`src/rtl/if_fetch_stage_if.sv`:
```
// Instruction-memory request/response bus between the fetch stage and imem.
//   req    : request valid (master -> slave)
//   addr   : 4-aligned byte address of the requested word (master -> slave)
//   gnt    : request accepted this cycle when req & gnt (slave -> master)
//   rvalid : response valid, at least one cycle after acceptance (slave -> master)
//   rdata  : response instruction word (slave -> master)
interface if_fetch_stage_if;
    logic        req;
    logic [31:0] addr;
    logic        gnt;
    logic        rvalid;
    logic [31:0] rdata;

    modport master (
        output req,
        output addr,
        input  gnt,
        input  rvalid,
        input  rdata
    );

    modport slave (
        input  req,
        input  addr,
        output gnt,
        output rvalid,
        output rdata
    );
endinterface

```
`src/rtl/if_fetch_stage.sv`:
```
// Fetch stage feeding the IF/ID pipeline register.
// Owns the fetch PC and keeps at most one instruction-memory request in
// flight. Applies EX redirects, holds under hazard stall, and emits a NOP
// bubble whenever it has no valid instruction.
//
// Ports:
//   clk            : clock, all state updates on posedge
//   rst            : asynchronous active-high reset
//   stall_F        : hazard unit hold request (only meaningful in HOLD)
//   redirect_valid : branch taken / jump from EX, beats stall and normal flow
//   redirect_pc    : redirect target, low two bits ignored
//   imem           : instruction-memory bus (master side)
//   PC_F           : address of the instruction on instr_F
//   instr_F        : fetched instruction, NOP_INSTR when valid_F = 0
//   valid_F        : instr_F holds a real instruction
//
// state | meaning
// ------+--------------------------------------------------------------
// IDLE  | first cycle out of reset, no request yet
// FETCH | request for pc_q on the bus, waiting for grant
// WAIT  | request accepted, waiting for its response
// HOLD  | instruction presented to IF/ID, waiting to be consumed
// DROP  | a stale response is still owed; it will be discarded
module if_fetch_stage #(
    parameter logic [31:0] RESET_PC  = 32'h0000_0000,
    parameter logic [31:0] NOP_INSTR = 32'h0000_0013
) (
    input  logic                     clk,
    input  logic                     rst,
    input  logic                     stall_F,
    input  logic                     redirect_valid,
    input  logic [31:0]              redirect_pc,
    if_fetch_stage_if.master         imem,
    output logic [31:0]              PC_F,
    output logic [31:0]              instr_F,
    output logic                     valid_F
);

    typedef enum logic [2:0] {
        IDLE  = 3'd0,
        FETCH = 3'd1,
        WAIT  = 3'd2,
        HOLD  = 3'd3,
        DROP  = 3'd4
    } state_t;

    state_t      state_q;
    state_t      state_d;
    logic [31:0] pc_q;
    logic [31:0] pc_d;
    logic [31:0] instr_q;
    logic [31:0] instr_d;
    logic [31:0] redirect_tgt;

    // Masking rather than slicing keeps every redirect_pc bit in use.
    assign redirect_tgt = redirect_pc & 32'hFFFF_FFFC;

    always_ff @(posedge clk or posedge rst) begin
        if (rst) begin
            state_q <= IDLE;
            pc_q    <= RESET_PC;
            instr_q <= NOP_INSTR;
        end else begin
            state_q <= state_d;
            pc_q    <= pc_d;
            instr_q <= instr_d;
        end
    end

    always_comb begin
        state_d = state_q;
        pc_d    = pc_q;
        instr_d = instr_q;

        unique case (state_q)
            IDLE: begin
                state_d = FETCH;
                if (redirect_valid) begin
                    pc_d = redirect_tgt;
                end
            end

            FETCH: begin
                if (redirect_valid) begin
                    pc_d = redirect_tgt;
                    // A granted request still owes us a response that must be eaten.
                    state_d = imem.gnt ? DROP : FETCH;
                end else if (imem.gnt) begin
                    state_d = WAIT;
                end
            end

            WAIT: begin
                if (redirect_valid) begin
                    pc_d    = redirect_tgt;
                    state_d = imem.rvalid ? FETCH : DROP;
                end else if (imem.rvalid) begin
                    instr_d = imem.rdata;
                    state_d = HOLD;
                end
            end

            HOLD: begin
                if (redirect_valid) begin
                    pc_d    = redirect_tgt;
                    state_d = FETCH;
                end else if (!stall_F) begin
                    // Natural 32-bit wrap from FFFF_FFFC to 0000_0000.
                    pc_d    = pc_q + 32'd4;
                    state_d = FETCH;
                end
            end

            DROP: begin
                if (redirect_valid) begin
                    pc_d = redirect_tgt;
                end
                if (imem.rvalid) begin
                    state_d = FETCH;
                end
            end

            default: begin
                state_d = IDLE;
            end
        endcase
    end

    assign imem.req  = (state_q == FETCH);
    assign imem.addr = pc_q;
    assign PC_F      = pc_q;
    assign valid_F   = (state_q == HOLD);
    assign instr_F   = valid_F ? instr_q : NOP_INSTR;

endmodule

```
`src/flat_wrapper.sv`:
```
// flat-port wrapper written by rule: the top's interface ports become plain ports
module if_fetch_stage_flat 
#(
    parameter logic [31:0] RESET_PC  = 32'h0000_0000,
    parameter logic [31:0] NOP_INSTR = 32'h0000_0013
)
  (clk, rst, stall_F, redirect_valid, redirect_pc, PC_F, instr_F, valid_F, imem_req, imem_addr, imem_gnt, imem_rvalid, imem_rdata);
  if_fetch_stage_if imem_i ();
  input  logic clk;
  input  logic rst;
  input  logic stall_F;
  input  logic redirect_valid;
  input  logic [31:0] redirect_pc;
  output logic [31:0] PC_F;
  output logic [31:0] instr_F;
  output logic valid_F;
  output wire logic [$bits(imem_i.req)-1:0] imem_req;
  output wire logic [$bits(imem_i.addr)-1:0] imem_addr;
  input wire logic [$bits(imem_i.gnt)-1:0] imem_gnt;
  input wire logic [$bits(imem_i.rvalid)-1:0] imem_rvalid;
  input wire logic [$bits(imem_i.rdata)-1:0] imem_rdata;
  assign imem_req = imem_i.req;
  assign imem_addr = imem_i.addr;
  assign imem_i.gnt = imem_gnt;
  assign imem_i.rvalid = imem_rvalid;
  assign imem_i.rdata = imem_rdata;
  if_fetch_stage #(.RESET_PC(RESET_PC), .NOP_INSTR(NOP_INSTR)) u_core (.clk(clk), .rst(rst), .stall_F(stall_F), .redirect_valid(redirect_valid), .redirect_pc(redirect_pc), .imem(imem_i), .PC_F(PC_F), .instr_F(instr_F), .valid_F(valid_F));
endmodule
```
`config.mk`:
```
export PLATFORM = asap7
export DESIGN_NAME = if_fetch_stage_flat
export DESIGN_NICKNAME = d
export VERILOG_FILES = /design/src/rtl/if_fetch_stage_if.sv /design/src/rtl/if_fetch_stage.sv /design/src/flat_wrapper.sv
export SDC_FILE = /design/constraint.sdc
export NUM_CORES = 1
export LEC_CHECK = 0
export ABC_CLOCK_PERIOD_IN_PS = 500
export BUFFER_PORTS_ARGS = -buffer_cell BUFx2_ASAP7_75t_R
export CORE_MARGIN = 2
export CORE_UTILIZATION = 55
export CORNER = BC
export CTS_CLUSTER_DIAMETER = 8
export DETAILED_ROUTE_END_ITERATION = 7
export PLACE_DENSITY = 0.85
export SKIP_CTS_REPAIR_TIMING = 1
export SYNTH_ARGS = -nofsm -noshare
export SYNTH_HDL_FRONTEND = slang
export SYNTH_SLANG_ARGS = --single-unit
```
`constraint.sdc`:
```
# times in ps, capacitances in fF
create_clock -name clk -period 500 [get_ports clk]
set_input_delay 25 -clock clk [delete_from_list [all_inputs] [get_ports clk]]
set_output_delay 25 -clock clk [all_outputs]
set_load 5 [all_outputs]
```
=== Yosys cells after proc, flatten, opt, wreduce, memory -nomap -nowiden ===
Cells that the tools add are included.

* Output and inout bits: 98
* Word-level logic and storage cells: 35
* Bits in registers: 67

* Muxes and demuxes: 15
* Add/subtract/negate cells: 1
* Eq/ne operators: 9
* Bitwise logic cells: 1
* Reduce and logical (&&, ||, !) cells: 6

{| class="wikitable"
|+ Operators by type and width
! operator !! number
|-
| 32-bit 2-to-1 mux || 4
|-
| 32-bit case mux with 2 select lines || 1
|-
| 32-bit by 3-bit adder with 32-bit output, second input constant || 1
|-
| 3-bit 2-to-1 mux || 9
|-
| 3-bit case mux with 5 select lines || 1
|-
| 3-bit by 2-bit equality test with 1-bit output, second input constant || 2
|-
| 3-bit inequality test, second input constant || 2
|-
| 3-bit AND reduction || 2
|-
| 4-bit AND reduction || 1
|-
| 4-bit OR reduction || 1
|-
| 3-bit by 1-bit equality test with 1-bit output, second input constant || 1
|-
| 3-bit equality test, second input constant || 1
|-
| 3-bit zero test || 1
|-
| 3-bit by 2-bit inequality test with 1-bit output, second input constant || 1
|-
| 2-bit by 1-bit inequality test with 1-bit output, second input constant || 1
|-
| 2-bit inequality test, second input constant || 1
|-
| 2-bit nonzero test || 1
|-
| 1-bit inverter || 1
|}

=== Logic depth before layout (Yosys ltp) ===
* Word-level depth: 4
* Mapped depth: 8

=== Worst setup path after synthesis ===
Ideal clock, no wire load.

* Kind: flip-flop to flip-flop
* Start point: register u_core.pc_q[5] (netlist: u_core.PC_F[5])
* End point: register u_core.pc_q[26] (netlist: u_core.PC_F[26])
* Data required time: 494.1 ps
* Arrival time: 207.5 ps
* Path slack: 286.5 ps
* Buffers on the path: 1
* Cell stages (with the launch flop): 7
* Setup time: 5.9 ps
* Path through: DFFASRHQNx1 -> OR5x2 -> OR2x2 -> BUFx6f -> OR3x2 -> OR4x1 -> OA211x2

* Word-level cells in the longest chain between the ends: 4

{| class="wikitable"
|+ RTL lines
! what !! RTL line !! RTL
|-
| start, declared || if_fetch_stage.sv:49 || <nowiki>logic [31:0] pc_q;</nowiki>
|-
| start signal, assigned || if_fetch_stage.sv:65 || <nowiki>pc_q <= pc_d;</nowiki>
|-
| 32-bit by 3-bit adder with 32-bit output || if_fetch_stage.sv:109 || <nowiki>pc_d = pc_q + 32'd4;</nowiki>
|-
| 32-bit 2-to-1 mux || if_fetch_stage.sv:107 || <nowiki>end else if (!stall_F) begin</nowiki>
|-
| 32-bit 2-to-1 mux || if_fetch_stage.sv:104 || <nowiki>if (redirect_valid) begin</nowiki>
|-
| 32-bit case mux with 2 select lines || if_fetch_stage.sv:75 || <nowiki>unique case (state_q)</nowiki>
|}

No other way between the ends. The select of a mux whose other input is x is not followed.
A chain may end at the register's enable or synchronous reset.

=== Worst setup path after layout ===
* Start point: register u_core.state_q[2]
* End point: output instr_F[0]

* Word-level cells in the longest chain between the ends: 2

{| class="wikitable"
|+ RTL lines
! what !! RTL line !! RTL
|-
| start, declared || if_fetch_stage.sv:47 || <nowiki>state_t state_q;</nowiki>
|-
| start signal, assigned || if_fetch_stage.sv:64 || <nowiki>state_q <= state_d;</nowiki>
|-
| 3-bit by 2-bit equality test with 1-bit output || if_fetch_stage.sv:132 || <nowiki>assign valid_F = (state_q == HOLD);</nowiki>
|-
| 32-bit 2-to-1 mux || if_fetch_stage.sv:133 || <nowiki>assign instr_F = valid_F ? instr_q : NOP_INSTR;</nowiki>
|-
| end, declared || flat_wrapper.sv:15 || <nowiki>output logic [31:0] instr_F;</nowiki>
|}

No other way between the ends.

==> impl_metrics.env <==
export IMPL_die_w_um=14.5
export IMPL_fin_ws_ps=198
export IMPL_cp_end_kind="primary output"
export IMPL_insertion_delay_ps=47
export IMPL_finalWirelength_um=1610
export IMPL_r2r_cells=4
export IMPL_syn_to_final_growth_pct=31.1
export IMPL_io_buffers=161
export IMPL_worstSetupStartpointType="flip-flop"
export IMPL_ys_ff_latch=65
export IMPL_cts_tree="done"
export IMPL_sequentialPowerShare=0.318
export IMPL_gp_congestion=0.557
export IMPL_synth_top_area_frac=0.409
export IMPL_die_h_um=14.5
export IMPL_p_clk_frac=0.100
export IMPL_grt_max_degree=66
export IMPL_switchingPower_mw=0.664
export IMPL_cpPeakStageDelay_ps=71
export IMPL_hp_class="primary input to flip-flop"
export IMPL_dr_pass1_iters=4
export IMPL_finalSetupViolations=0
export IMPL_dieArea_um2=209
export IMPL_path_max_fanout=30
export IMPL_grt_overflow=0
export IMPL_clock_sinks=65
export IMPL_final_cells=787
export IMPL_grt_pass1_vias=4574
export IMPL_pre_cts_ws_ps=225
export IMPL_clk_pin_slew_ps=25
export IMPL_clockBufferDepth=2
export IMPL_ant_nets=0
export IMPL_max_cap_violations=0
export IMPL_hpwl_um=1140
export IMPL_worstPathCellList="INVx1 > OR3x1 > BUFx3 > INVx1 > NAND2x1 > BUFx2"
export IMPL_maxSlewHeadroom=0.314
export IMPL_drc=0
export IMPL_rsz0062_at_grt="no"
export IMPL_skew_ps=4.51
export IMPL_whs_path_depth=4
export IMPL_initial_core_util=0.566
export IMPL_layout_nets=777
export IMPL_hold_viol=0
export IMPL_numCtsBuffers=9
export IMPL_critPathSlowestCell="DFFASRHQNx1"
export IMPL_crit_required_ps=475
export IMPL_p_total_mw=1.41
export IMPL_cp_common_cell="INVx1"
export IMPL_tns_ps=0
export IMPL_power_density_nw_per_um2=17900
export IMPL_ios=168
export IMPL_peakVddDrop_uv=8260
export IMPL_synth_compound_gate_area_share=0.246
export IMPL_synth_area_per_cell_um2=0.130
export IMPL_n_antenna_cell=0
export IMPL_ys_seq_area_frac=0.409
export IMPL_syn_inst=463
export IMPL_synthAdderAreaFrac=0
export IMPL_fmax_mhz=3310
export IMPL_p_leak_nw=40.2
export IMPL_synth_largest_area_cell="DFFASRHQNx1"
export IMPL_period_share=0.605
export IMPL_ys_warnings_count=1
export IMPL_synthXorXnorAreaFrac=0
export IMPL_path_class="flip-flop to primary output"
export IMPL_core_area_um2=106
export IMPL_syn_area_um2=60.2
export IMPL_cts_root_buffer="BUFx2"
export IMPL_drtIter0Drc=169
export IMPL_rows=38
export IMPL_arrival_ps=277
export IMPL_intPower_mw=0.745
export IMPL_switching_share=0.471
export IMPL_grtUsageTotal=0.0843
export IMPL_routed_via_density=6.75
export IMPL_cts_htree_levels=3
export IMPL_worstMarginPinSlew_ps=220
export IMPL_final_layout_size_suffix_gt1_frac=0.477
export IMPL_power_share_combinational=0.582
export IMPL_vias=5312
export IMPL_synth_comb_area_leader="compound AO/OA/AOI/OAI gates"
export IMPL_synthSimpleGateAreaFrac=0.230
export IMPL_fin_crit_ps=302
export IMPL_finalMaxSlewViolations=0
export IMPL_synth_area_top_cells="DFFASRHQNx1 41%, OA21x2 9.5%, BUFx2 7.1%, NAND2x1 5.8%, NOR2x1 4.9%"
export IMPL_wl_per_cell_um=2.05
export IMPL_grt_pass1_wl_um=2330
export IMPL_status="finished, final reports clean"
export IMPL_synth_cell_types=35
export IMPL_dp_cells=704
-- area by class of cell --
type                            count  area (um^2)
Tap cell                           76         2.22
Clock buffer                       12         1.36
Timing Repair Buffer              231         16.9
Fill cell                         512         27.5
Tie cell                           69         3.02
Sequential cell                    65         24.6
Clock inverter                      3        0.248
Inverter                           43         1.91
Multi-Input combinational cell    288         28.7
-- per-stage QoR --
stage	utilization	hold WS, ps	instance area [um^2]
after floorplan	-	27.8	63.1
after global placement	0.680	40.9	72.4
final	0.742	2.30	78.9
after CTS	0.695	-11.4	74.0
after global routing	0.742	-0.400	78.9
after detailed placement	0.680	41.6	72.4
-- sequential cells by signal, indices dropped and copies added (netlist names) --
| register | flops |
|---|---|
| u_core.instr_q | 32 |
| u_core.state_q | 3 |
| u_core.PC_F | 30 |
-- final timing paths --
check	from	to	slack [ps]
worst max-delay path	u_core.state_q[2]	instr_F[0]	198
worst min-delay path	redirect_valid	u_core.state_q[2]	2
worst max register to register	u_core.state_q[2]	u_core.instr_q[16]	210
worst min register to register	u_core.PC_F[12]	u_core.PC_F[12]	43
max in group asynchronous	rst	u_core.instr_q[1]	401
min in group asynchronous	rst	u_core.instr_q[2]	27
-- placed cells by master, fill, tap and decap left out, types with 11 or more instances in the layout --
cell type / instances
AND3x1: 11
AO21x1: 30
BUFx2: 238
DFFASRHQNx1: 65
INVx1: 41
NAND2x1: 40
NOR2x1: 34
OA21x2: 56
OAI21x1: 16
OR2x2: 13
OR3x1: 26
TIEHIx1: 65
-- worst max-delay path: cells and delay by family (launching register included) --
family | cells | cell delay (ps)
buf+inv | 4 | 113
flops | 1 | 71
simple gates | 2 | 34
-- cell usage after synthesis --
library cell   n
DFFASRHQNx1   65
BUFx2         59
OA21x2        56
INVx1         42
NAND2x1       40
NOR2x1        34
AO21x1        30
OR3x1         26
OAI21x1       16
OR2x2         13
AND3x1        11
OR4x1          9
AOI22x1        8
OA211x2        6
AND2x2         5
AO22x1         5
AND4x1         4
AOI21x1        4
BUFx3          4
OA22x2         4
OAI22x1        3
OR5x1          3
AOI211x1       2
BUFx6f         2
OR4x2          2
AND5x1         1
AO32x1         1
AO33x2         1
INVx2          1
NOR3x1         1
OR2x4          1
OR3x2          1
OR5x2          1
TIEHIx1        1
TIELOx1        1
-- routing by layer --
| layer | wire (um) | global-route usage | up-vias |
|---|---|---|---|
| M7 | 0 | 0 | - |
| M6 | 0 | 0 | 0 |
| M3 | 788 | 0.158 | 449 |
| M2 | 516 | 0.174 | 2786 |
| M5 | 120 | 0.0529 | 0 |
| M1 | - | - | 1953 |
| M4 | 187 | 0.0318 | 124 |
-- power by group through the flow --
stage | sequential (mW) | clock (mW) | combinational [mW]
after global routing | 0.455 | 0.148 | 0.852
after detailed placement | 0.453 | 0 | 0.806
after floorplan | 0.431 | 0 | 0.680
final | 0.448 | 0.142 | 0.820
after CTS | 0.447 | 0.142 | 0.808
after global placement | 0.450 | 0 | 0.798
-- cells by family after synthesis --
family          count (synthesis)
simple gates                  152
other cells                     2
buf+inv                       108
flops                          65
compound gates                136
(Power assumes the default switching activity.)
